The PDK used here is IHP SG13G2 with a modified .lib file: the timing, capacitance and power values were changed, while the .lef, .gds and wire RC files are unchanged. All results below are for the modified .lib, and differ from what the original PDK gives.

## src/rtl/queue32_pkg.sv

```systemverilog
// Shared queue32 core definitions: storage depth and pointer/counter widths.
package queue32_pkg;

    localparam int QUEUE32_DEPTH = 32;
    localparam int QUEUE32_PTR_W = 5;
    localparam int QUEUE32_CNT_W = 6;

    typedef logic [QUEUE32_PTR_W-1:0] q32_ptr_t;
    typedef logic [QUEUE32_CNT_W-1:0] q32_cnt_t;

endpackage

```

## src/rtl/queue32_mux32.sv

```systemverilog
// 32:1 multiplexer selecting one WIDTH-bit entry from the packed input array.
module mux32
    import queue32_pkg::*;
#(
    parameter int WIDTH = 1
) (
    input  logic [QUEUE32_DEPTH-1:0][WIDTH-1:0] ins,
    input  logic [QUEUE32_PTR_W-1:0]            sel,
    output logic [WIDTH-1:0]                    out
);

    assign out = ins[sel];

endmodule

```

## src/rtl/queue32.sv

```systemverilog
// 32-entry circular-buffer FIFO with ready/valid handshakes on both sides.
// Optional synchronous flush input is enabled by defining QUEUE32_FLUSH_EN.
module queue32
    import queue32_pkg::*;
#(
    parameter int WIDTH = 1
) (
    input  logic                     clk,
    input  logic                     rst_aclk_n,
    input  logic                     enq_valid,
    output logic                     enq_ready,
    input  logic [WIDTH-1:0]         enq_data,
    output logic                     deq_valid,
    input  logic                     deq_ready,
    output logic [WIDTH-1:0]         deq_data,
    output logic [QUEUE32_CNT_W-1:0] count
`ifdef QUEUE32_FLUSH_EN
    ,
    input  logic                     flush
`endif
);

    localparam q32_cnt_t FULL_CNT = q32_cnt_t'(QUEUE32_DEPTH);

    logic [QUEUE32_DEPTH-1:0][WIDTH-1:0] storage;
    logic [QUEUE32_DEPTH-1:0]            wr_en;
    q32_ptr_t                            head;
    q32_ptr_t                            tail;
    logic                                flush_req;
    logic                                do_enq;
    logic                                do_deq;

`ifdef QUEUE32_FLUSH_EN
    assign flush_req = flush;
`else
    assign flush_req = 1'b0;
`endif

    // Handshake outputs depend only on the registered count, never on enq_valid/deq_ready.
    assign enq_ready = (count != FULL_CNT);
    assign deq_valid = (count != '0);

    // A flush wins over both transfers, so neither write nor pointer movement happens.
    assign do_enq = enq_valid & enq_ready & ~flush_req;
    assign do_deq = deq_valid & deq_ready & ~flush_req;

    always_comb begin
        for (int i = 0; i < QUEUE32_DEPTH; i++) begin
            wr_en[i] = do_enq & (tail == q32_ptr_t'(i));
        end
    end

    always_ff @(posedge clk or negedge rst_aclk_n) begin
        if (!rst_aclk_n) begin
            storage <= '0;
        end else begin
            for (int i = 0; i < QUEUE32_DEPTH; i++) begin
                if (wr_en[i]) begin
                    storage[i] <= enq_data;
                end
            end
        end
    end

    // Pointers wrap naturally at 5 bits; count tracks occupancy 0..32.
    always_ff @(posedge clk or negedge rst_aclk_n) begin
        if (!rst_aclk_n) begin
            head  <= '0;
            tail  <= '0;
            count <= '0;
        end else if (flush_req) begin
            head  <= '0;
            tail  <= '0;
            count <= '0;
        end else begin
            if (do_enq) begin
                tail <= tail + q32_ptr_t'(1);
            end
            if (do_deq) begin
                head <= head + q32_ptr_t'(1);
            end
            case ({do_enq, do_deq})
                2'b10:   count <= count + q32_cnt_t'(1);
                2'b01:   count <= count - q32_cnt_t'(1);
                default: count <= count;
            endcase
        end
    end

    mux32 #(
        .WIDTH(WIDTH)
    ) u_mux (
        .ins(storage),
        .sel(head),
        .out(deq_data)
    );

endmodule
```

## config.mk

```make
export PLATFORM = ihp-sg13g2
export DESIGN_NAME = queue32
export DESIGN_NICKNAME = d
export VERILOG_FILES = /design/src/rtl/queue32_pkg.sv /design/src/rtl/queue32_mux32.sv /design/src/rtl/queue32.sv
export SDC_FILE = /design/constraint.sdc
export NUM_CORES = 1
export LEC_CHECK = 0
export ABC_AREA = 1
export BUFFER_PORTS_ARGS = -buffer_cell sg13g2_buf_2
export CAP_MARGIN = 20
export CORE_MARGIN = 20
export CORE_UTILIZATION = 55
export CTS_BUF_LIST = sg13g2_buf_8 sg13g2_buf_16
export DETAILED_ROUTE_END_ITERATION = 8
export GPL_ROUTABILITY_DRIVEN = 0
export LIB_FILES = /design/modified/sg13g2_stdcell_typ_1p20V_25C.lib
export PLACE_DENSITY = 0.85
export SYNTH_ARGS = -nofsm -noshare
export SYNTH_HDL_FRONTEND = slang
export SYNTH_HIERARCHICAL = 1
export SYNTH_SLANG_ARGS = --single-unit
export TNS_END_PERCENT = 10
```

## constraint.sdc

```tcl
create_clock -name clk -period 1.5 [get_ports clk]
set_input_delay 0.225 -clock clk [delete_from_list [all_inputs] [get_ports clk]]
set_output_delay 0.225 -clock clk [all_outputs]
set_load 0.02 [all_outputs]
```

## ihp-sg13g2_excerpts/config.mk

```make
# Some lines of ihp-sg13g2/config.mk
# A value set with ?= is a default, which the design's own settings replace.
export DONT_USE_CELLS += \
sg13g2_lgcp_1 \
sg13g2_sighold \
sg13g2_slgcp_1 \
sg13g2_dfrbp_2
export CORE_MARGIN ?= 17.5
export PLACE_DENSITY ?= 0.65
export MIN_ROUTING_LAYER    ?= Metal2
export MAX_ROUTING_LAYER    ?= Metal5
```

## ihp-sg13g2_excerpts/tech.lef

```lef
# Some lines of ihp-sg13g2/lef/sg13g2_tech.lef
LAYER Metal2
  TYPE ROUTING ;
  DIRECTION VERTICAL ;
  PITCH 0.48 ;
  WIDTH 0.20 ;
END Metal2
LAYER Metal3
  TYPE ROUTING ;
  DIRECTION HORIZONTAL ;
  PITCH 0.42 ;
  WIDTH 0.20 ;
END Metal3
LAYER Metal4
  TYPE ROUTING ;
  DIRECTION VERTICAL ;
  PITCH 0.48 ;
  WIDTH 0.20 ;
END Metal4
LAYER Metal5
  TYPE ROUTING ;
  DIRECTION HORIZONTAL ;
  PITCH 0.42 ;
  WIDTH 0.20 ;
END Metal5
# Some lines of ihp-sg13g2/lef/sg13g2_stdcell.lef
SITE CoreSite
  CLASS CORE ;
  SIZE 0.48 BY 3.78 ;
END CoreSite
```

## ihp-sg13g2_excerpts/setRC.tcl

```tcl
# Some lines of ihp-sg13g2/setRC.tcl
# kohm/um and pF/um, for estimates until the routed wires are extracted.
set_layer_rc -layer Metal2 -resistance 2.53519E-03 -capacitance 1.69121E-04
set_layer_rc -layer Metal3 -resistance 1.54329E-03 -capacitance 1.82832E-04
set_layer_rc -layer Metal4 -resistance 6.31424E-04 -capacitance 1.66454E-04
set_layer_rc -layer Metal5 -resistance 6.84051E-04 -capacitance 8.57431E-05
set_wire_rc -signal -resistance 2.07259E-03 -capacitance 1.73072E-04
set_wire_rc -clock -resistance 2.48603E-03 -capacitance 1.44812E-04
```

## ihp-sg13g2_excerpts/modified/cells.lib

```liberty
/* Modified .lib (not the original IHP SG13G2 values) */
/* An excerpt, not the whole library; the values are the modified ones that the flow read. It holds,
   for a selection of cell families, the type with the most instances after synthesis (run 1). Some
   cells of the worst setup path after synthesis (run 1) are included. Delay tables are given for
   some arcs of that path, cut to the rows and columns near its slews and loads. Of an arc's
   conditions, only those that set its delay on the path are kept. Further tables are examples, with
   their first few index points only. Other cells, attributes and tables are omitted. */
/* /design/modified/sg13g2_stdcell_typ_1p20V_25C.lib (modified) */
library (sg13g2_stdcell_typ_1p20V_25C) {
  delay_model : table_lookup;
  capacitive_load_unit (1,pf);
  leakage_power_unit : "1pW";
  time_unit : "1ns";
  voltage_unit : "1V";
  nom_voltage : 1.2;
  power_lut_template (POWER_7x7ds1) {
    variable_1 : input_transition_time;
    variable_2 : total_output_net_capacitance;
  }
  lu_table_template (TIMING_DELAY_7x7ds1) {
    variable_1 : input_net_transition;
    variable_2 : total_output_net_capacitance;
  }
  power_lut_template (passive_POWER_7x1ds1) {
    variable_1 : input_transition_time;
  }
  cell (sg13g2_a21oi_1) {
    area : 9.072;
    cell_leakage_power : 65.2519;
    pin (Y) {
      direction : "output";
      function : "!((A1*A2)+B1)";
      max_capacitance : 0.3;
    }
    pin (A1) {
      direction : "input";
      capacitance : 0.00247141;
    }
    pin (A2) {
      direction : "input";
      capacitance : 0.00250058;
    }
    pin (B1) {
      direction : "input";
      capacitance : 0.0023602;
    }
  }
  cell (sg13g2_a21oi_2) {
    area : 14.5152;
    pin (Y) {
      direction : "output";
      function : "!((A1*A2)+B1)";
      max_capacitance : 0.6;
      timing () {
        related_pin : "A1";
        timing_sense : negative_unate;
        timing_type : combinational;
        cell_fall (TIMING_DELAY_7x7ds1) {
          index_1 ("0.0186, 0.0966, 0.174");
          index_2 ("0.001, 0.0468, 0.078");
          values ( \
            "0.0519761, 0.192426, 0.284868", \
            "0.0917624, 0.25295, 0.346056", \
            "0.116158, 0.305984, 0.404451" \
          );
        }
      }
    }
    pin (A1) {
      direction : "input";
      capacitance : 0.00476669;
    }
    pin (A2) {
      direction : "input";
      capacitance : 0.00498583;
    }
    pin (B1) {
      direction : "input";
      capacitance : 0.00462489;
    }
  }
  cell (sg13g2_buf_1) {
    area : 7.2576;
    cell_leakage_power : 83.8409;
    pin (X) {
      direction : "output";
      function : "A";
      max_capacitance : 0.3;
      timing () {
        related_pin : "A";
        timing_sense : positive_unate;
        timing_type : combinational;
        cell_rise (TIMING_DELAY_7x7ds1) {
          index_1 ("0.0186, 0.0966");
          index_2 ("0.001, 0.0234, 0.039");
          values ( \
            "0.05318, 0.123387, 0.170013", \
            "0.0887825, 0.159674, 0.206376" \
          );
        }
      }
    }
    pin (A) {
      direction : "input";
      capacitance : 0.00239919;
    }
  }
  cell (sg13g2_dfrbpq_1) {
    area : 48.9888;
    cell_leakage_power : 301.204;
    pin (Q) {
      direction : "output";
      function : "IQ";
      max_capacitance : 0.3;
      timing () {
        related_pin : "CLK";
        timing_sense : non_unate;
        timing_type : rising_edge;
        cell_rise (TIMING_DELAY_7x7ds1) {
          index_1 ("0.0186, 0.0966");
          index_2 ("0.001, 0.0234, 0.039, 0.0648");
          values ( \
            "0.19539, 0.276945, 0.33109, 0.420928", \
            "0.242354, 0.324627, 0.378918, 0.468307" \
          );
        }
      }
    }
    pin (CLK) {
      direction : "input";
      capacitance : 0.00213265;
      internal_power () {
        rise_power (passive_POWER_7x1ds1) {
          index_1 ("0.0186, 0.0966");
          values ( \
            "0.00806416, 0.00778216" \
          );
        }
      }
    }
    pin (D) {
      direction : "input";
      capacitance : 0.00109311;
    }
    pin (RESET_B) {
      direction : "input";
      capacitance : 0.00391673;
    }
    ff (IQ,IQN) {
      clear : "RESET_B'";
      clocked_on : "CLK";
      next_state : "D";
    }
  }
  cell (sg13g2_inv_1) {
    area : 5.4432;
    cell_leakage_power : 51.6626;
    pin (Y) {
      direction : "output";
      function : "!(A)";
      max_capacitance : 0.3;
    }
    pin (A) {
      direction : "input";
      capacitance : 0.00286745;
    }
  }
  cell (sg13g2_inv_2) {
    area : 7.2576;
    pin (Y) {
      direction : "output";
      function : "!(A)";
      max_capacitance : 0.6;
      timing () {
        related_pin : "A";
        timing_sense : negative_unate;
        timing_type : combinational;
        cell_fall (TIMING_DELAY_7x7ds1) {
          index_1 ("0.0966, 0.174");
          index_2 ("0.001, 0.0468");
          values ( \
            "0.0369555, 0.126629", \
            "0.0463992, 0.163285" \
          );
        }
      }
    }
    pin (A) {
      direction : "input";
      capacitance : 0.00567488;
    }
  }
  cell (sg13g2_mux2_1) {
    area : 18.144;
    cell_leakage_power : 172.437;
    pin (X) {
      direction : "output";
      function : "(!S*A0)+(S*A1)";
      max_capacitance : 0.3;
      timing () {
        related_pin : "A1";
        timing_sense : positive_unate;
        timing_type : combinational;
        cell_fall (TIMING_DELAY_7x7ds1) {
          index_1 ("0.0186, 0.0966");
          index_2 ("0.001, 0.0234");
          values ( \
            "0.0843843, 0.149438", \
            "0.111947, 0.17786" \
          );
        }
      }
    }
    pin (A0) {
      direction : "input";
      capacitance : 0.00297519;
    }
    pin (A1) {
      direction : "input";
      capacitance : 0.00308653;
    }
    pin (S) {
      direction : "input";
      capacitance : 0.00540383;
    }
  }
  cell (sg13g2_nand2_1) {
    area : 7.2576;
    cell_leakage_power : 68.2463;
    pin (Y) {
      direction : "output";
      function : "!(A*B)";
      max_capacitance : 0.3;
      internal_power () {
        related_pin : "B";
        rise_power (POWER_7x7ds1) {
          index_1 ("0.0186, 0.0966, 0.174");
          index_2 ("0.001, 0.0234, 0.039");
          values ( \
            "0.00163043, 0.00175375, 0.00173312", \
            "0.00150292, 0.00163996, 0.00164431", \
            "0.00160016, 0.00158842, 0.00161944" \
          );
        }
      }
    }
    pin (A) {
      direction : "input";
      capacitance : 0.00294365;
    }
    pin (B) {
      direction : "input";
      capacitance : 0.00303768;
    }
  }
  cell (sg13g2_nand2_2) {
    area : 10.8864;
    pin (Y) {
      direction : "output";
      function : "!(A*B)";
      max_capacitance : 0.6;
      timing () {
        related_pin : "A";
        timing_sense : negative_unate;
        timing_type : combinational;
        cell_rise (TIMING_DELAY_7x7ds1) {
          index_1 ("0.0966, 0.174, 0.3294, 0.6408");
          index_2 ("0.001, 0.0468");
          values ( \
            "0.0409205, 0.13582", \
            "0.05032, 0.171111", \
            "0.0615887, 0.226116", \
            "0.0735448, 0.30549" \
          );
        }
      }
    }
    pin (A) {
      direction : "input";
      capacitance : 0.00570345;
    }
    pin (B) {
      direction : "input";
      capacitance : 0.00582739;
    }
  }
  cell (sg13g2_nor2_1) {
    area : 7.2576;
    cell_leakage_power : 77.1189;
    pin (Y) {
      direction : "output";
      function : "!(A+B)";
      max_capacitance : 0.3;
      timing () {
        related_pin : "B";
        timing_sense : negative_unate;
        timing_type : combinational;
        cell_rise (TIMING_DELAY_7x7ds1) {
          index_1 ("0.0186, 0.0966");
          index_2 ("0.001, 0.0234, 0.039");
          values ( \
            "0.0357981, 0.169563, 0.260557", \
            "0.0589015, 0.20522, 0.296315" \
          );
        }
      }
    }
    pin (A) {
      direction : "input";
      capacitance : 0.00322312;
    }
    pin (B) {
      direction : "input";
      capacitance : 0.0030942;
    }
  }
  cell (sg13g2_o21ai_1) {
    area : 9.072;
    cell_leakage_power : 62.0536;
    pin (Y) {
      direction : "output";
      function : "!((A1+A2)*B1)";
      max_capacitance : 0.3;
      timing () {
        related_pin : "A1";
        timing_sense : negative_unate;
        timing_type : combinational;
        cell_rise (TIMING_DELAY_7x7ds1) {
          index_1 ("0.0186, 0.0966, 0.174");
          index_2 ("0.001, 0.0234, 0.039");
          values ( \
            "0.0929097, 0.310842, 0.460068", \
            "0.132534, 0.355884, 0.505504", \
            "0.158299, 0.394433, 0.544601" \
          );
        }
      }
      internal_power () {
        related_pin : "B1";
        rise_power (POWER_7x7ds1) {
          index_1 ("0.0186, 0.0966, 0.174");
          index_2 ("0.001, 0.0234");
          values ( \
            "0.00139817, 0.00182217", \
            "0.00127155, 0.00162731", \
            "0.00139397, 0.00150788" \
          );
        }
      }
    }
    pin (A1) {
      direction : "input";
      capacitance : 0.00252866;
    }
    pin (A2) {
      direction : "input";
      capacitance : 0.00250545;
    }
    pin (B1) {
      direction : "input";
      capacitance : 0.00240722;
    }
  }
  cell (sg13g2_xnor2_1) {
    area : 14.5152;
    cell_leakage_power : 103.227;
    pin (Y) {
      direction : "output";
      function : "!(A^B)";
      max_capacitance : 0.3;
      timing () {
        related_pin : "B";
        timing_sense : positive_unate;
        timing_type : combinational;
        when : "A";
        cell_fall (TIMING_DELAY_7x7ds1) {
          index_1 ("0.0186, 0.0966");
          index_2 ("0.001, 0.0234");
          values ( \
            "0.0719399, 0.16319", \
            "0.103958, 0.197621" \
          );
        }
      }
    }
    pin (A) {
      direction : "input";
      capacitance : 0.00477852;
    }
    pin (B) {
      direction : "input";
      capacitance : 0.00432506;
    }
  }
}
```

The following results are with the modified .lib, not the original.
Yosys cells after proc, flatten, opt, wreduce, memory -nomap -nowiden
Cells that the tools add are included.
{"block": "totals", "output_inout_bits": 9, "inputBits": 5, "mem_bits_ro": 0, "latchBits": 0, "wordCells": 114, "n_memories": 0, "reg_bits": 48, "ramBits": 0}
{"block": "op_classes", "mux": 3, "n_eq_ne": 34, "n_addsub": 4, "n_reduce_logical": 3, "n_div": 0, "order_cmp": 1, "n_shift": 0, "n_bitwise": 34, "n_mul": 0}
{"op": "$eq A5 B5 Y1 const B", "n": 16}
{"op": "$eq A5 B4 Y1 const B", "n": 8}
{"op": "$and A1 B1 Y1", "n": 34}
{"op": "$eq A5 B3 Y1 const B", "n": 4}
{"op": "$pmux W6 S2", "n": 1}
{"op": "$add A5 B1 Y5 const B", "n": 2}
{"op": "$eq A5 B2 Y1 const B", "n": 2}
{"op": "$add A6 B1 Y6 const B", "n": 1}
{"op": "$lt A5 B6 Y1 const B", "n": 1}
{"op": "$ne A6 B6 Y1 const B", "n": 1}
{"op": "$reduce_bool A6 Y1", "n": 1}
{"op": "$sub A6 B1 Y6 const B", "n": 1}
{"op": "$bmux W1 S5", "n": 1}
{"op": "$eq A5 B1 Y1 const B", "n": 1}
{"op": "$logic_not A5 Y1", "n": 1}
{"op": "$eq A2 B1 Y1 const B", "n": 1}
{"op": "$eq A2 B2 Y1 const B", "n": 1}
{"op": "$reduce_bool A2 Y1", "n": 1}
{"op": "$mux W1", "n": 1}

Logic depth before layout (Yosys ltp)
Gate-level depths: netlist (run 1).
{"block": "depth", "ltp_word": 4, "depth_mapped": 15, "depth_no_buf": 15}

Modules after synthesis
Netlist (run 1), hierarchy kept.
{"mod": "queue32", "cells_each": 260, "area_each_um2": 4109.6, "seq_area_each_um2": 2351.5, "instances": 1}
{"mod": "mux32", "cells_each": 81, "area_each_um2": 802.0, "seq_area_each_um2": 0.0, "instances": 1}

Worst setup path before layout (run 1)
No wires, ideal clock.
{"block": "synth_path", "kind": "reg-to-reg", "start": "register count[5]", "end": "register count[4]", "n_path_buf": 0, "setup_time_ps": 152, "slack_ps": -145, "t_required_ps": 1348, "t_arrival_ps": 1493, "period_less_slack_ps": 1645, "stages_incl_launch_ff": 14, "path_cell_list": "dfrbpq_1 inv_2 nor2_1 nand3_1 nand2_2 nand2_2 nand2_2 a21oi_2 nand2_2 nand2_1 nand2_1 nand2_1 xnor2_1 mux2_1"}
{"block": "synth_between", "elab_chain_len": 4, "elab_cells_between_ends": 8, "classes_between": "eq/ne (3); mux (1); bitwise (2); reduce/logical (2)"}
{"item": "start: declaration", "line_no": "queue32.sv:16", "rtl": "output logic [QUEUE32_CNT_W-1:0] count"}
{"item": "start signal: assignment", "line_no": "queue32.sv:83", "rtl": "2'b10: count <= count + q32_cnt_t'(1);"}
{"item": "start signal: assignment", "line_no": "queue32.sv:84", "rtl": "2'b01: count <= count - q32_cnt_t'(1);"}
{"item": "start signal: assignment", "line_no": "queue32.sv:85", "rtl": "default: count <= count;"}
{"item": "$ne A6 B6 Y1 (*)", "line_no": "queue32.sv:40", "rtl": "assign enq_ready = (count != FULL_CNT);"}
{"item": "net enq_ready", "line_no": "queue32.sv:11", "rtl": "output logic enq_ready,"}
{"item": "$and A1 B1 Y1 (*)", "line_no": "queue32.sv:44", "rtl": "assign do_enq = enq_valid & enq_ready & ~flush_req;"}
{"item": "$eq A2 B1 Y1 / $eq A2 B2 Y1 (equally long branches)", "line_no": "queue32.sv:82", "rtl": "case ({do_enq, do_deq})"}
{"item": "$pmux W6 S2 / $reduce_bool A2 Y1 (equally long branches)"}
Mark *: on every way through the listed nets, which the timed path passes. The rest lies on a longest branch.
A chain may end at the register's enable or synchronous reset.

Worst setup path in the final report (run 1)
{"block": "layout_path", "start": "register head[2]", "end": "output deq_data"}
{"block": "layout_between", "elab_chain_len": 2}
{"item": "start: declaration", "line_no": "queue32.sv:27", "rtl": "q32_ptr_t head;"}
{"item": "start signal: assignment", "line_no": "queue32.sv:80", "rtl": "head <= head + q32_ptr_t'(1);"}
{"item": "$bmux W1 S5", "line_no": "queue32_mux32.sv:12", "rtl": "assign out = ins[sel];"}
{"item": "$mux W1 (not written as such)", "line_no": "queue32_mux32.sv:12"}
{"item": "end: declaration", "line_no": "queue32.sv:15", "rtl": "output logic [WIDTH-1:0] deq_data,"}
Every way passes these cells. The select of a mux whose other input is x is not followed.

The excerpt's cells in the synthesized netlist (run 1)
{"lib_cell": "nand2_1", "n": 109, "total_area_um2": 791.1}
{"lib_cell": "dfrbpq_1", "n": 48, "total_area_um2": 2351.5}
{"lib_cell": "o21ai_1", "n": 36, "total_area_um2": 326.6}
{"lib_cell": "nor2_1", "n": 32, "total_area_um2": 232.2}
{"lib_cell": "inv_1", "n": 20, "total_area_um2": 108.9}
{"lib_cell": "xnor2_1", "n": 12, "total_area_um2": 174.2}
{"lib_cell": "a21oi_1", "n": 5, "total_area_um2": 45.4}
{"lib_cell": "buf_1", "n": 5, "total_area_um2": 36.3}
{"lib_cell": "nand2_2", "n": 4, "total_area_um2": 43.5}
{"lib_cell": "inv_2", "n": 3, "total_area_um2": 21.8}
{"lib_cell": "mux2_1", "n": 1, "total_area_um2": 18.1}
{"lib_cell": "a21oi_2", "n": 1, "total_area_um2": 14.5}
{"lib_cell": "types not in the excerpt (10)", "n": 65, "total_area_um2": 747.5}
{"lib_cell": "total", "n": 341, "total_area_um2": 4911.6}

Cell delays on the worst setup path before layout (run 1)
No wires, ideal clock.
{"block": "synth_launch", "kind": "reg-to-reg", "launch_clk_at_ns": 0.0000}
{"lib_cell": "dfrbpq_1", "arc": "CLK -> Q", "edge_in_out": "rise -> rise", "input_slew_ns": 0.0000, "fanout": 4, "output_load_pF": 0.0321, "cell_delay_ns": 0.2958, "out_arrival_ns": 0.2958}
{"lib_cell": "inv_2", "arc": "A -> Y", "edge_in_out": "rise -> fall", "input_slew_ns": 0.1725, "fanout": 2, "output_load_pF": 0.0078, "cell_delay_ns": 0.0634, "out_arrival_ns": 0.3592}
{"lib_cell": "nor2_1", "arc": "B -> Y", "edge_in_out": "fall -> rise", "input_slew_ns": 0.0458, "fanout": 1, "output_load_pF": 0.0030, "cell_delay_ns": 0.0560, "out_arrival_ns": 0.4152}
{"lib_cell": "nand3_1", "arc": "A -> Y", "edge_in_out": "rise -> fall", "input_slew_ns": 0.0596, "fanout": 2, "output_load_pF": 0.0256, "cell_delay_ns": 0.2235, "out_arrival_ns": 0.6387}
{"lib_cell": "nand2_2", "arc": "A -> Y", "edge_in_out": "fall -> rise", "input_slew_ns": 0.2410, "fanout": 8, "output_load_pF": 0.0281, "cell_delay_ns": 0.1378, "out_arrival_ns": 0.7764}
{"lib_cell": "nand2_2", "arc": "B -> Y", "edge_in_out": "rise -> fall", "input_slew_ns": 0.1118, "fanout": 8, "output_load_pF": 0.0372, "cell_delay_ns": 0.1595, "out_arrival_ns": 0.9360}
{"lib_cell": "nand2_2", "arc": "A -> Y", "edge_in_out": "fall -> rise", "input_slew_ns": 0.1447, "fanout": 2, "output_load_pF": 0.0072, "cell_delay_ns": 0.0617, "out_arrival_ns": 0.9976}
{"lib_cell": "a21oi_2", "arc": "A1 -> Y", "edge_in_out": "rise -> fall", "input_slew_ns": 0.0499, "fanout": 2, "output_load_pF": 0.0099, "cell_delay_ns": 0.0969, "out_arrival_ns": 1.0946}
{"lib_cell": "nand2_2", "arc": "A -> Y", "edge_in_out": "fall -> rise", "input_slew_ns": 0.1024, "fanout": 2, "output_load_pF": 0.0060, "cell_delay_ns": 0.0521, "out_arrival_ns": 1.1466}
{"lib_cell": "nand2_1", "arc": "A -> Y", "edge_in_out": "rise -> fall", "input_slew_ns": 0.0406, "fanout": 2, "output_load_pF": 0.0072, "cell_delay_ns": 0.0673, "out_arrival_ns": 1.2139}
{"lib_cell": "nand2_1", "arc": "A -> Y", "edge_in_out": "fall -> rise", "input_slew_ns": 0.0590, "fanout": 1, "output_load_pF": 0.0030, "cell_delay_ns": 0.0423, "out_arrival_ns": 1.2562}
{"lib_cell": "nand2_1", "arc": "A -> Y", "edge_in_out": "rise -> fall", "input_slew_ns": 0.0378, "fanout": 1, "output_load_pF": 0.0043, "cell_delay_ns": 0.0528, "out_arrival_ns": 1.3090}
{"lib_cell": "xnor2_1", "arc": "B -> Y", "edge_in_out": "fall -> fall", "input_slew_ns": 0.0423, "fanout": 1, "output_load_pF": 0.0030, "cell_delay_ns": 0.0901, "out_arrival_ns": 1.3991}
{"lib_cell": "mux2_1", "arc": "A1 -> X", "edge_in_out": "fall -> fall", "input_slew_ns": 0.0447, "fanout": 1, "output_load_pF": 0.0011, "cell_delay_ns": 0.0939, "out_arrival_ns": 1.4930}
{"block": "synth_capture", "t_arrival_ns": 1.4930, "t_required_ns": 1.3484, "slack_ns": -0.1446}

The following results are with the modified .lib, not the original.
==> results.yml, run 1 <==
worst_setup_path:
  end_kind: "output pin"
  cp_slowest_cell: "dfrbpq_2"
  crit_path_start_kind: "flip-flop"
  path_buf_inv: 2
  critical_path_class: "reg -> out"
  worstPathRequired_ps: 1270
  cp.arrival_ps: 1250
  cp_max_fo: 8
  crit_family: "simple AND/OR/NAND/NOR gates"
  path_cells: "buf_8 -> nand2_1 -> nand2_1 -> nand2_1 -> nand3_1 -> nand3_1 -> nor2b_1 -> nor2_1 -> buf_2"
  crit_top_cell: "nand2_1"
  max_stage_delay_ps: 330
finish:
  multi_input_comb_area_um2: 2300
  seq_area_um2: 2360
  instances_no_fill: 398
  drive_gt1_share_pct: 17.3
  fill_cells: 428
  area_growth_pct: 12.4
  nNetsFinal: 398
  diodes: 0
timing:
  rsz0062_at_grt: "yes"
  fin_crit_sh_pct: 98.5
  final_hold_viol_count: 0
  fanout_violations: 0
  fin_skew_ps: 4.52
  worst_pin_slew_ps: 207
  fmax_mhz: 677
  slew_viol_final: 0
  fin_crit_ps: 1480
  holdWs_ps: 280
  setup_violations: 0
  slew_headroom_pct: 91.7
synthesis:
  synth_xor_xnor_area_share_pct: 4.14
  synthCells: 341
  synth_mux_area_share_pct: 0.369
  yosysWarnings: 4
  synth-compound-area-share_pct: 7.87
  ys_seq_elements: 48
  syn-cell-area_um2: 4910
  synth_fp_nets: 346
  yosys.area_share.simple_pct: 33.7
  syn_avg_cell_area_um2: 14.4
  synth_comb_area_leader: "simple AND/OR/NAND/NOR gates"
  synthDistinctLibCells: 22
  ys_seq_area_share_pct: 47.9
cts:
  cts.sinks: 48
  postCtsHoldBufs: 0
  clk_pin_slew_ps: 30
  insertion_delay_ps: 190
  cts_max_level: 3
  cts_root_buf: "buf_8"
  tritoncts: "built"
  clk_path_buf_depth: 2
  cts_made_buffers: 9
global_routing:
  grt_pass1_vias: 2209
  antenna_found_initial: 0
  grt-ovfl-total: 0
  grt_pass1_wl_um: 13100
  grtUsageTotal_pct: 6.40
  grt_start_max_net_pins: 9
pwr:
  pwr-share-clk_pct: 13.6
  comb_power_share_pct: 37.8
  ir_drop_mv: 5.61
  p_sw_share_pct: 36.2
  leakage_nw: 151
  power.total_w: 0.00438
  p_seq_share_pct: 48.6
  intPower_w: 0.00279
  powerDensity_nw_per_um2: 794
  power.net_switching_w: 0.00159
route:
  vias_per_cell: 5.80
  dr.pass1.iters: 4
  ant_nets: 0
  totalWireLength_um: 8250
  wl_per_cell_um: 20.7
  drtIter0Drc: 101
  drc: 0
  vias: 2309
floorplan:
  initial_core_util_pct: 57.5
  row_count: 24
  io_pins: 14
  die_area_um2: 18100
  die_y_um: 135
  core_um2: 8530
  nWellTaps: 0
  chipWidth_um: 135
run_status:
  status: "completed"
place:
  place_inst: 374
  port_buffers: 13
  dp_hpwl_um: 6080
worst_hold_path:
  hold_path.class: "in -> async"
run:
  cap_viol_max_count: 0
-- synthesized netlist by cell type --
cell | number | area share [%]
nor2_1 | 32 | 4.7
xor2_1 | 2 | 0.59
a21oi_1 | 5 | 0.92
dfrbpq_1 | 48 | 48
nand3_1 | 25 | 4.6
inv_2 | 3 | 0.44
nand2_1 | 109 | 16
buf_16 | 2 | 1.8
inv_1 | 20 | 2.2
nor2_2 | 3 | 0.66
buf_1 | 5 | 0.74
nor2b_1 | 7 | 1.3
inv_8 | 1 | 0.37
nand2b_1 | 15 | 2.8
nand2b_2 | 8 | 2.4
buf_8 | 1 | 0.48
nand2_2 | 4 | 0.89
o21ai_1 | 36 | 6.6
a21oi_2 | 1 | 0.30
mux2_1 | 1 | 0.37
xnor2_1 | 12 | 3.5
nand4_1 | 1 | 0.22
-- kinds of logic after synthesis --
logic type / count (synthesis)
AO/OA/AOI/OAI: 42
flip-flops: 48
buffers and inverters: 32
AND/OR/NAND/NOR: 204
multiplexers: 1
XOR/XNOR: 14
-- cells in the final DEF, fill, tap and decap left out --
master / synthesis / final
nand2_1: 109 / 99
dfrbpq_1: 48 / 41
o21ai_1: 36 / 36
nor2_1: 32 / 31
buf_1: 5 / 28
inv_1: 20 / 26
nand3_1: 25 / 25
buf_2: 0 / 17
nand2b_1: 15 / 15
nand2_2: 4 / 14
buf_8: 1 / 13
xnor2_1: 12 / 12
nand2b_2: 8 / 8
nor2b_1: 7 / 7
dfrbpq_2: 0 / 7
a21oi_1: 5 / 5
nor2_2: 3 / 4
inv_2: 3 / 3
xor2_1: 2 / 2
inv_4: 0 / 1
a21oi_2: 1 / 1
nand4_1: 1 / 1
mux2_1: 1 / 1
inv_8: 1 / 1
-- worst paths after layout --
path	slack, ps	start	to	depth (start not counted)
worst max-delay path	20	head[2]	deq_data	9
worst min-delay path	280	rst_aclk_n	head[0]	1
worst max register to register	60	count[5]	count[5]	14
worst min register to register	360	storage[27]	storage[27]	2
max in group asynchronous	750	rst_aclk_n	storage[23]	3
min in group clk	360	storage[27]	storage[27]	2
-- flip-flops by register name, indices dropped and copies added (netlist names) --
signal   count
count        6
head         5
tail         5
storage     32
-- timing repair --
item | 4_1_cts | 5_1_grt
setup buffers | 1 | 7
endpoints found under the setup margin | 3 | 15
pin swaps | 0 | 6
gates resized for setup | 3 | 18
-- per-layer routing --
metal,wire [µm],track usage [%],vias to the layer above
Metal5,0,0,-
Metal4,271,0.317,0
Metal3,3400,9.44,51
Metal2,4580,16.8,1030
Metal1,-,-,1228
-- power by group through the flow --
| stage | registers (W) | logic (W) | clock network, W |
|---|---|---|---|
| final | 0.00213 | 0.00165 | 0.000597 |
| after floorplan | 0.00212 | 0.00114 | 0 |
| after global placement | 0.00212 | 0.00147 | 0 |
| after CTS | 0.00213 | 0.00154 | 0.000617 |
| after detailed placement | 0.00213 | 0.00152 | 0 |
| after global routing | 0.00217 | 0.00184 | 0.000664 |
-- stage by stage --
| step | setup TNS, ps | util [%] | area (µm²) | setup WS [ps] |
|---|---|---|---|---|
| global placement | -24.9 | 60.1 | 5130 | -24.9 |
| floorplan | -173 | - | 4930 | -86.6 |
| finish | 0 | 64.7 | 5520 | 21.9 |
| CTS | -5.15 | 63.2 | 5390 | -5.15 |
| detailed placement | 0 | 60.1 | 5130 | 7.26 |
| global route | -129 | 64.7 | 5520 | -62.8 |
-- layout make-up --
class | instances | area share (%)
flip-flops and latches | 48 | 42.8
multi-input cells | 261 | 41.7
repair buffers | 49 | 8.18
clock buffers | 9 | 3.84
inverters | 24 | 2.79
clock inverters | 7 | 0.690
(Power assumes the default switching activity.)
==> run 2: changes to the inputs <==
Settings changed: CELL_PAD_IN_SITES_DETAIL_PLACEMENT from default to 1, CELL_PAD_IN_SITES_GLOBAL_PLACEMENT from default to 2, CORE_UTILIZATION 55 to 36.
The following results are with the modified .lib, not the original.
==> run 2 against run 1 <==
Clock skew shrank 1.9 ps. Sequential power is essentially flat. Sequential cell count is the same. Utilization shrank 23 points. Via count grew 0.30%. Non-clock buffer count shrank 2. Die area grew 36%. Sequential share of layout area shrank 0.41 points. Register-to-register slack lost 20 ps. Cell area grew 0.89%. Final cell count shrank 0.50%. Largest cell class unchanged.
==> results.yml, run 2 (synthesized netlist as in run 1, its figures left out) <==
cts:
  clk_path_buf_depth: 2
  insertion_delay_ps: 190
  clk_pin_slew_ps: 30
  cts_max_level: 3
  tritoncts: "built"
  cts_root_buf: "buf_8"
  postCtsHoldBufs: 0
  cts_made_buffers: 9
  cts.sinks: 48
timing:
  worst_pin_slew_ps: 185
  fanout_violations: 0
  fin_crit_sh_pct: 98.5
  setup_tns_ps: 0
  fin_crit_ps: 1480
  slew_headroom_pct: 92.6
  rsz0062_at_grt: "yes"
  final_hold_viol_count: 0
  layout_setup_ws_ps: 23.1
  fmax_mhz: 677
  slew_viol_final: 0
  fin_skew_ps: 2.64
  setup_violations: 0
global_routing:
  grt-ovfl-total: 0
  use_metal3_pct: 8.35
  antenna_found_initial: 0
  globalRoute.busiestLayer: "Metal2"
  grtUsageTotal_pct: 5.33
  grt_pass1_vias: 2424
  use_metal4_pct: 0
  grt_pass1_wl_um: 14800
  grtUsagemetal2_pct: 13.6
  grt_start_max_net_pins: 9
finish:
  seq_area_um2: 2360
  largest_reg_flops: 32
  regMostFlops: "storage"
  multi_input_comb_area_um2: 2310
  layout_commonest_cell: "nand2_1"
  most-common-layout-cells: "102 x nand2_1, 42 x dfrbpq_1, 36 x o21ai_1"
  area_growth_pct: 13.4
  fill_cells: 961
  top_regs: "storage: 32 flops, count: 6 flops"
  nNetsFinal: 396
  drive_gt1_share_pct: 18.9
  diodes: 0
worst_setup_path:
  cp_max_fo: 8
  crit_top_cell: "nand2_1"
  max_stage_delay_ps: 340
  r2r-start: "count[5]"
  critical_path_class: "reg -> out"
  end_kind: "output pin"
  crit_path_start: "head[2]"
  worstPathRequired_ps: 1270
  path_cells: "buf_8 -> nand2_1 -> nand2_1 -> nand2_1 -> nand3_1 -> nand3_1 -> nor2b_1 -> nor2_2 -> buf_8"
  cp.arrival_ps: 1250
  cp_slowest_cell: "dfrbpq_2"
  crit_path_start_kind: "flip-flop"
floorplan:
  io_pins: 14
  core_um2: 13200
  initial_core_util_pct: 37.1
  die_y_um: 157
  row_count: 30
  chipWidth_um: 157
  die_area_um2: 24600
  nWellTaps: 0
run_status:
  status: "completed"
place:
  port_buffers: 13
  place_ws_ps: -33.9
  dp_hpwl_um: 7160
worst_hold_path:
  hold_path.class: "in -> async"
route:
  wl_per_cell_um: 23.2
  drc: 0
  vias_per_cell: 5.85
  ant_nets: 0
  vias: 2316
  totalWireLength_um: 9200
  drtIter0Drc: 77
  dr.pass1.iters: 4
pwr:
  leakage_nw: 320
  powerDensity_nw_per_um2: 803
  ir_drop_mv: 13.3
run:
  cap_viol_max_count: 0
[run 2: cell types whose count changed in the layout (fill, tap and decap cells not counted), sizes merged]
| cell | previous run | this run |
|---|---|---|
| buf | 58 | 56 |
[run 2: path summary, 6_finish.rpt]
path	end	slack, ps	cells after the start
setup / recovery	deq_data	20	9
hold / removal	tail[3]	290	1
setup reg to reg	count[5]	40	14
hold reg to reg	storage[25]	360	2
max in group asynchronous	storage[28]	760	3
min in group clk	storage[25]	360	2
[run 2: area by class of cell]
class / instances / share of cell area [%]
inverter: 24 / 2.70
timing repair buffer: 47 / 8.89
clock inverter: 7 / 0.684
multi-input combinational: 261 / 41.5
clock buffer: 9 / 3.81
sequential: 48 / 42.4
[run 2: repair_timing]
| action | in CTS | in global routing |
|---|---|---|
| endpoints found under the setup margin | 7 | 29 |
| pin swaps | 3 | 6 |
| setup buffers | 0 | 5 |
| gates cloned | 0 | 0 |
| resized for setup | 5 | 22 |
[run 2: critical path, delay by kind of cell (launching register included)]
kind,cells,cell delay [ps]
simple gates,7,470
buf+inv,2,240
flops,1,340
[run 2: layer usage]
layer	routed length (µm)	share of wire (%)
Metal3	3970	43
Metal4	133	1.4
Metal5	3	0.033
Metal2	5100	55
[run 2: power by group]
group          internal [W]  switching (W)  total (W)
clock              0.000304       0.000318   0.000622
combinational      0.000693        0.00101    0.00171
sequential          0.00185       0.000294    0.00215
total               0.00285        0.00163    0.00447
[run 2: per-stage QoR]
step,instance area [µm²],util (%),hold slack (ps),cells,total power [W]
floorplan,4930,-,330,341,0.00325
detailed placement,5140,38.8,351,375,0.00369
finish,5570,42.1,292,396,0.00447
global placement,5140,38.8,345,375,0.00364
CTS,5400,40.9,297,391,0.00435
global route,5570,42.1,296,396,0.00482
